===== src/rtl/regfile_writeback.sv =====
// Commit-side writer for the physical register file.
//
// Up to three retiring results per cycle are compacted (rd=0 lanes dropped) into an in-order
// circular FIFO. When the register file can take writes, up to three of the oldest entries are
// moved into registered write-request ports, oldest on port a. Inside one drained group only the
// youngest write to a given register keeps RegWrite. A per-register pending mask reports every
// write that is still buffered or sitting in the output stage.
//
// Ports:
//   clk           rising-edge clock
//   reset         asynchronous, active-high reset
//   commit_valid  per-lane valid, lane 0 oldest
//   commit_rd     per-lane destination physical register
//   commit_data   per-lane result
//   commit_ready  whole group accepted this cycle when high
//   drain_en      register file accepts writes this cycle
//   wr_req_a/b/c  registered write requests, a is oldest
//   pending_mask  bit r set while any write to register r is in flight

package regfile_writeback_pkg;

  typedef struct packed {
    logic        RegWrite;
    logic [6:0]  rd;
    logic [6:0]  rs1;
    logic [6:0]  rs2;
    logic [31:0] wr_data;
  } regReqStruct;

endpackage

module regfile_writeback
  import regfile_writeback_pkg::*;
#(
  parameter int unsigned DEPTH     = 8,
  parameter int unsigned NUM_PREGS = 64
) (
  input  logic                  clk,
  input  logic                  reset,
  input  logic [2:0]            commit_valid,
  input  logic [2:0][6:0]       commit_rd,
  input  logic [2:0][31:0]      commit_data,
  output logic                  commit_ready,
  input  logic                  drain_en,
  output regReqStruct           wr_req_a,
  output regReqStruct           wr_req_b,
  output regReqStruct           wr_req_c,
  output logic [NUM_PREGS-1:0]  pending_mask
);

  localparam int unsigned PtrW = $clog2(DEPTH);
  localparam int unsigned OccW = $clog2(DEPTH + 1);

  // FIFO storage; no reset needed since validity comes from head/occ.
  logic [6:0]      mem_rd_q   [DEPTH];
  logic [31:0]     mem_data_q [DEPTH];

  logic [PtrW-1:0] head_q, head_d;
  logic [PtrW-1:0] tail_q, tail_d;
  logic [OccW-1:0] occ_q, occ_d;

  regReqStruct     out_q [3];
  regReqStruct     out_d [3];

  logic            space_ok;
  logic            enq_fire;
  logic [1:0]      n_enq;
  logic [2:0]      enq_we;
  logic [6:0]      enq_rd   [3];
  logic [31:0]     enq_data [3];
  logic [1:0]      n_drain;

  logic [PtrW-1:0] slot_rel   [DEPTH];
  logic [DEPTH-1:0] slot_valid;

  // Free space is judged on current occupancy only; a same-cycle drain does not help.
  assign space_ok     = (OccW'(DEPTH) - occ_q) >= OccW'(3);
  assign commit_ready = space_ok & ~reset;
  assign enq_fire     = space_ok & (|commit_valid);

  // Compact the stored lanes in lane order into consecutive tail slots.
  always_comb begin
    n_enq  = 2'd0;
    enq_we = '0;
    for (int k = 0; k < 3; k++) begin
      enq_rd[k]   = '0;
      enq_data[k] = '0;
    end
    for (int l = 0; l < 3; l++) begin
      if (enq_fire && commit_valid[l] && (commit_rd[l] != 7'd0)) begin
        enq_we[n_enq]   = 1'b1;
        enq_rd[n_enq]   = commit_rd[l];
        enq_data[n_enq] = commit_data[l];
        n_enq           = n_enq + 2'd1;
      end
    end
  end

  // Drain group selection and collision suppression.
  always_comb begin
    if (!drain_en) begin
      n_drain = 2'd0;
    end else if (occ_q >= OccW'(3)) begin
      n_drain = 2'd3;
    end else begin
      n_drain = occ_q[1:0];
    end

    for (int i = 0; i < 3; i++) begin
      out_d[i] = '0;
      if (2'(i) < n_drain) begin
        out_d[i].RegWrite = 1'b1;
        out_d[i].rd       = mem_rd_q[head_q + PtrW'(i)];
        out_d[i].wr_data  = mem_data_q[head_q + PtrW'(i)];
      end
    end

    // An older write in the group is dead if a younger one targets the same register.
    for (int i = 0; i < 2; i++) begin
      for (int j = i + 1; j < 3; j++) begin
        if ((2'(j) < n_drain) && (out_d[i].rd == out_d[j].rd)) begin
          out_d[i].RegWrite = 1'b0;
        end
      end
    end
  end

  always_comb begin
    head_d = head_q + PtrW'(n_drain);
    tail_d = tail_q + PtrW'(n_enq);
    occ_d  = occ_q + OccW'(n_enq) - OccW'(n_drain);
  end

  always_ff @(posedge clk or posedge reset) begin
    if (reset) begin
      head_q <= '0;
      tail_q <= '0;
      occ_q  <= '0;
      for (int i = 0; i < 3; i++) begin
        out_q[i] <= '0;
      end
    end else begin
      head_q <= head_d;
      tail_q <= tail_d;
      occ_q  <= occ_d;
      for (int i = 0; i < 3; i++) begin
        out_q[i] <= out_d[i];
      end
    end
  end

  always_ff @(posedge clk) begin
    for (int k = 0; k < 3; k++) begin
      if (enq_we[k]) begin
        mem_rd_q[tail_q + PtrW'(k)]   <= enq_rd[k];
        mem_data_q[tail_q + PtrW'(k)] <= enq_data[k];
      end
    end
  end

  assign wr_req_a = out_q[0];
  assign wr_req_b = out_q[1];
  assign wr_req_c = out_q[2];

  // A slot is live when its distance from head is below the occupancy.
  always_comb begin
    for (int s = 0; s < DEPTH; s++) begin
      slot_rel[s]   = PtrW'(s) - head_q;
      slot_valid[s] = OccW'(slot_rel[s]) < occ_q;
    end
  end

  // Register 0 is never written, so bit 0 stays clear (loops start at 1).
  always_comb begin
    pending_mask = '0;
    for (int r = 1; r < NUM_PREGS; r++) begin
      for (int s = 0; s < DEPTH; s++) begin
        if (slot_valid[s] && (mem_rd_q[s] == 7'(r))) begin
          pending_mask[r] = 1'b1;
        end
      end
      for (int i = 0; i < 3; i++) begin
        if (out_q[i].RegWrite && (out_q[i].rd == 7'(r))) begin
          pending_mask[r] = 1'b1;
        end
      end
    end
  end

`ifndef SYNTHESIS
  occ_bound_a : assert property (@(posedge clk) disable iff (reset)
    occ_q <= OccW'(DEPTH));

  no_rd0_write_a : assert property (@(posedge clk) disable iff (reset)
    !((out_q[0].RegWrite && (out_q[0].rd == 7'd0)) ||
      (out_q[1].RegWrite && (out_q[1].rd == 7'd0)) ||
      (out_q[2].RegWrite && (out_q[2].rd == 7'd0))));

  no_dup_rd_a : assert property (@(posedge clk) disable iff (reset)
    !((out_q[0].RegWrite && out_q[1].RegWrite && (out_q[0].rd == out_q[1].rd)) ||
      (out_q[0].RegWrite && out_q[2].RegWrite && (out_q[0].rd == out_q[2].rd)) ||
      (out_q[1].RegWrite && out_q[2].RegWrite && (out_q[1].rd == out_q[2].rd))));
`endif

endmodule


===== config.mk =====
export PLATFORM = ihp-sg13g2
export DESIGN_NAME = regfile_writeback
export DESIGN_NICKNAME = d
export VERILOG_FILES = /design/src/rtl/regfile_writeback.sv
export SDC_FILE = /design/constraint.sdc
export NUM_CORES = 2
export LEC_CHECK = 0
export ABC_AREA = 1
export BUFFER_PORTS_ARGS = -buffer_cell sg13g2_buf_2
export CORE_UTILIZATION = 25
export DETAILED_ROUTE_END_ITERATION = 6
export SYNTH_ARGS = -nofsm -noshare
export SYNTH_HDL_FRONTEND = slang
export SYNTH_SLANG_ARGS = --single-unit

===== constraint.sdc =====
create_clock -name clk -period 3.15 [get_ports clk]
set_input_delay 0.4725 -clock clk [delete_from_list [all_inputs] [get_ports clk]]
set_output_delay 0.4725 -clock clk [all_outputs]
set_load 0.02 [all_outputs]

# --- Word-level counts from Yosys, hierarchy flattened ---
# Memory sizes are Yosys's and may differ from the RTL's.
# Index checks and enable logic that the tools add are counted.
op_classes:
  n_reduce_logical: 710
  n_eq_ne: 696
  n_mux: 738
  addsub: 19
  bitwise: 7
  n_lt_le_gt_ge: 21
ops:
  columns: ["cell", "n"]
  rows:
  - ["$eq A7 B6 Y1 const B", 352]
  - ["$eq A7 B5 Y1 const B", 176]
  - ["$logic_and A1 B1 Y1", 706]
  - ["$mux W1", 706]
  - ["$eq A7 B4 Y1 const B", 88]
  - ["$eq A7 B3 Y1 const B", 44]
  - ["$bwmux W96", 2]
  - ["$mux W32", 6]
  - ["$mux W96", 2]
  - ["$eq A7 B2 Y1 const B", 22]
  - ["$demux W32 S2", 2]
  - ["$eq A7 B1 Y1 const B", 11]
  - ["$bwmux W21", 2]
  - ["$mux W21", 2]
  - ["$lt A3 B4 Y1", 8]
  - ["$demux W7 S2", 2]
  - ["$mux W8", 3]
  - ["$eq A7 B7 Y1", 3]
  - ["$mux W7", 3]
  - ["$reduce_bool A7 Y1", 3]
  - ["$sub A3 B3 Y3 const A", 4]
  - ["$ge A4 B2 Y1 const B", 2]
  - ["$mux W2", 4]
  - ["$add A3 B1 Y3 const B", 2]
  - ["other kinds (22)", 36]
totals:
  input_bits: 123
  ff_bits: 130
  memories: 2
  wordCells: 2205
  mem_bits_rw: 312
  output_inout_bits: 227
mem_list:
  columns: ["memory", "words", "width", "read_ports", "rd_clocked_by_memory_dff", "write_ports", "line", "source"]
  rows:
  - ["mem_data_q", 8, 32, 3, 0, 3, "56", "logic [31:0] mem_data_q [DEPTH];"]
  - ["mem_rd_q", 8, 7, 11, 0, 3, "55", "logic [6:0] mem_rd_q [DEPTH];"]

# --- Longest topological paths before layout ---
logic_depth:
  word_depth: 16
  mapped_depth: 23

# --- Worst setup path after synthesis ---
# No wires, ideal clock.
synth_timing:
  path_type: "input port to flip-flop"
  start: "input port commit_rd[4] (netlist bit)"
  end: "memory mem_data_q[2][26]"
  slack_ns: 1.129
  cell_stages: 21
  arrival_time_ns: 1.893
  setup_ns: 0.128
  cell_sequence: "nor2_1 -> nand2b_1 -> nor2_1 -> nor2_2 -> buf_8 -> nor2_2 -> buf_8 -> o21ai_1 -> buf_2 -> buf_8 -> nand2_2 -> buf_4 -> inv_4 -> a21o_2 -> buf_8 -> nor2_2 -> buf_8 -> buf_16 -> buf_16 -> a22oi_1 -> o21ai_1"
synth_lines:
  columns: ["element", "line", "source"]
  rows:
  - ["start, declared", "41", "input logic [2:0][6:0] commit_rd,"]
  - ["end, declared", "56", null]

# --- Worst setup path in the final report ---
layout_timing:
  start: "register occ_q[2]"
  end: "output port pending_mask[16]"
layout_via:
  elab_chain_cells: 13
  elab_cells_between_ends: 27
  classes_between: "order compare: 8; mux: 11; reduce/logical: 8"
layout_rtl:
  columns: ["element", "line", "source"]
  rows:
  - ["start, declared", "60", "logic [OccW-1:0] occ_q, occ_d;"]
  - ["start signal, assigned", "138", "occ_q <= '0;"]
  - ["start signal, assigned", "145", "occ_q <= occ_d;"]
  - ["$lt A3 B4 Y1", "169", "slot_valid[s] = OccW'(slot_rel[s]) < occ_q;"]
  - ["$logic_and A1 B1 Y1", "178", "if (slot_valid[s] && (mem_rd_q[s] == 7'(r))) begin"]
  - ["$mux W1 (7 in a row)", "178", null]
  - ["$mux W1 (*)", "178", null]
  - ["$mux W1 (*) (3 in a row)", "183", "if (out_q[i].RegWrite && (out_q[i].rd == 7'(r))) begin"]
  - ["end, declared", "48", "output logic [NUM_PREGS-1:0] pending_mask"]
# Mark *: on every way between the ends. The rest lies on a longest branch, timed or not.

==> flow_summary.toml <==
[status]
status = "finished, final reports clean"

[clock_network]
cts_buffers = 65
cts_max_path_buffers = 3
htreeDepth = 3
clk-insertion-delay-late_ns = 0.31
clockRootBuffer = "buf_16"
clk_pin_slew_ns = 0.03
ctsHoldBuffers = 0
tritoncts = "done"
cts_num_sinks = 442

[global_routing]
grt_pass1_wl_um = 342000
grt-ovfl-total = 0
grt_util_metal3_pct = 16.9
grt_max_degree = 9
grtUsageTotal_pct = 10.5
antenna_found_initial = 7
use_metal4_pct = 1.61
gr-usage-metal2_pct = 23.4
first_global_vias = 39500
busiest_layer = "Metal2"

[worst_setup_path]
cpMostUsedCell = "nand2_1"
worstPathRequired_ns = 2.68
worst-setup-path-type = "reg2out"
cp_cell_sequence = "buf_1 -> inv_2 -> nand2_1 -> nand2_1 -> nand3_1 -> nand3_1 -> inv_1 -> buf_1 -> nand2_1 -> nand4_1 -> a21oi_1 -> nand4_1 -> buf_2"
cp-end-kind = "primary output"
crit_path_top_delay_cell = "buf_1"
critPathArrivalTime_ns = 2.51
cp_max_fo = 7
slowest_delay_ns = 0.23
worst_setup_path_start_kind = "register"

[drt]
wl_per_cell_um = 42.7
ant_nets = 0
routed_wl_um = 249000
drc_errors = 0
firstDrtPassIters = 6
vias_per_cell = 7.46
drtIter0Drc = 5106
via_count = 43400

[flow_run]
max-cap-violations = 0

[min_path]
hold_path.class = "reg2reg"

[floorplan]
die_w_um = 540
num_rows = 133
start_util_pct = 25.1
floorplan.core_area_um2 = 254000
die_area_um2 = 292000
die_y_um = 540
ios = 350
n_tap_cell = 0

[sta]
drv_fanout = 0
setup_violations = 0
fin_crit_sh_pct = 94.6
slew_violations = 0
tns_ns = 0
finalHoldViolations = 0
tightest_slew_ns = 0.919
skew_ns = 0.0142
slew_headroom_pct = 63.4
fin_crit_ns = 2.98
setup_slack_ns = 0.170
max_freq_mhz = 336

[synthesis]
synthTopCellsByCount = "637 x nand2_1, 634 x a22oi_1, 622 x o21ai_1, 518 x nor2_1, 442 x dfrbpq_1"
synth_mux_area_share_pct = 1.39
synthXorXnorAreaFrac_pct = 0.615
synth_top_area_cell = "dfrbpq_1"
ys.flop_type = "dfrbpq_1"
synth_compound_area_share_pct = 29.0
yosys_register_bits = 442
ys_top_cells_by_area = "dfrbpq_1 34%, a22oi_1 11%, o21ai_1 8.9%"
avgSynthCellArea_um2 = 12.4
yosysUniqueCellTypes = 38
syn_inst = 5136
synth-simple-area-share_pct = 21.2
synth.most_common_cell = "nand2_1"
yosys_warnings = 1
synth_top_area_share_pct = 34.0
synth_comb_area_leader = "compound AO/OA/AOI/OAI gates"
yosysSeqAreaShare_pct = 34.0
synth_area_um2 = 63800

[power]
leakage_nw = 11700
p_per_area_nw_per_um2 = 485
vdd_drop_max_mv = 26.9

[finish]
fin_util_pct = 27.8
area_delta_synth_final_pct = 10.8
finish.instance_area_um2 = 70600
fin_nets = 5940
drive_gt1_share_pct = 8.77

[place]
preCtsSetupSlack_ns = -0.0239
place_congestion = 0.643
hpwlAfterDp_um = 206000
port_buffers = 306
dpl-instance-area_um2 = 67500
## metrics by stage
stage	total power [mW]	std cells	hold WS [ns]
4_1_cts	33.7	5811	0.317
3_3_place_gp	28.6	5740	0.306
2_1_floorplan	22.9	5489	0.287
3_5_place_dp	28.8	5740	0.308
5_1_grt	35.9	5821	0.332
6_report	34.2	5821	0.317
## worst paths after layout
| kind | endpoint | from | cells past startpoint | slack (ns) |
|---|---|---|---|---|
| min | mem_data_q[3][7] | mem_data_q[3][7] | 2 | 0.32 |
| max in group asynchronous | wr_req_c[48] | reset | 5 | 1.66 |
| min reg2reg | mem_data_q[3][7] | mem_data_q[3][7] | 2 | 0.32 |
| min in group asynchronous | tail_q[2] | reset | 2 | 0.66 |
| max | pending_mask[16] | occ_q[2] | 13 | 0.17 |
| max reg2reg | mem_data_q[7][22] | occ_q[3] | 16 | 0.26 |
## final cells by class
class,instances,area [um^2]
Clock buffer,66,2990
Clock inverter,1,5.44
Multi-Input combinational cell,3589,33300
Fill cell,17600,183000
Inverter,450,2550
Antenna cell,4,21.8
Sequential cell,442,21700
Timing Repair Buffer,914,7490
Tie cell,355,2580
## placed cells by master, fill, tap and decap left out, types with 2 or more instances in the layout
master and n:
nand2_1 635, nand4_1 61, nand3_1 166, nand2_2 17
and2_1 37, nand3b_1 6, buf_2 359, buf_8 7
nor3_2 2, xor2_1 8, inv_1 425, nor4_2 2
nor2_2 9, tiehi 312, nor2b_2 4, a21oi_2 2
inv_2 15, o21ai_1 622, nor3_1 101, antennanp 4
a22oi_1 634, nand2b_1 32, dfrbpq_1 441, a21o_2 2
a21oi_1 433, nor4_1 19, buf_4 13, inv_4 9
buf_1 535, buf_16 66, mux2_1 49, a21o_1 6
nor2_1 517, and3_1 27, a221oi_1 130, tielo 43
inv_8 2, xnor2_1 19, nor2b_1 48
## registers in the layout (all words and copies together), names as in the netlist
signal	count
mem_data_q	256
head_q	3
wr_req_a	40
wr_req_b	40
mem_rd_q	56
tail_q	3
occ_q	4
wr_req_c	40
## critical path: cells and delay by family (launching register included)
kind | cells | cell delay [ns]
DFF | 1 | 0.22
buffers and inverters | 5 | 0.88
AOI/OAI and AO/OA | 1 | 0.17
and+or+nand+nor | 7 | 0.94
## power breakdown
part | internal [mW] | switching, mW | total, mW
sequential | 11.0 | 1.57 | 12.6
combinational | 5.04 | 11.8 | 16.8
clock | 3.05 | 1.81 | 4.87
total | 19.1 | 15.1 | 34.2
## logic make-up (layout without fill, tap and decap cells)
group,Yosys count,after routing
compound gates,1829,1829
other cells,2,359
buf+inv,1103,1431
mux,49,49
xor+xnor,27,27
simple gates,1684,1684
flops,442,442
## timing repair
item / CTS / global route
endpoints found under the setup margin: 14 / 38
setup buffers: 4 / 6
gates resized for setup: 2 / 13
pin swaps: 3 / 6
## routing by layer
metal | up-vias | part of all wire (%) | routed length (um)
Metal4 | 336 | 13 | 31300
Metal3 | 3736 | 44 | 110000
Metal1 | 19100 | - | -
Metal2 | 20200 | 41 | 102000
Metal5 | - | 2.0 | 4890
No activity file was read; power rests on OpenSTA's default activity.
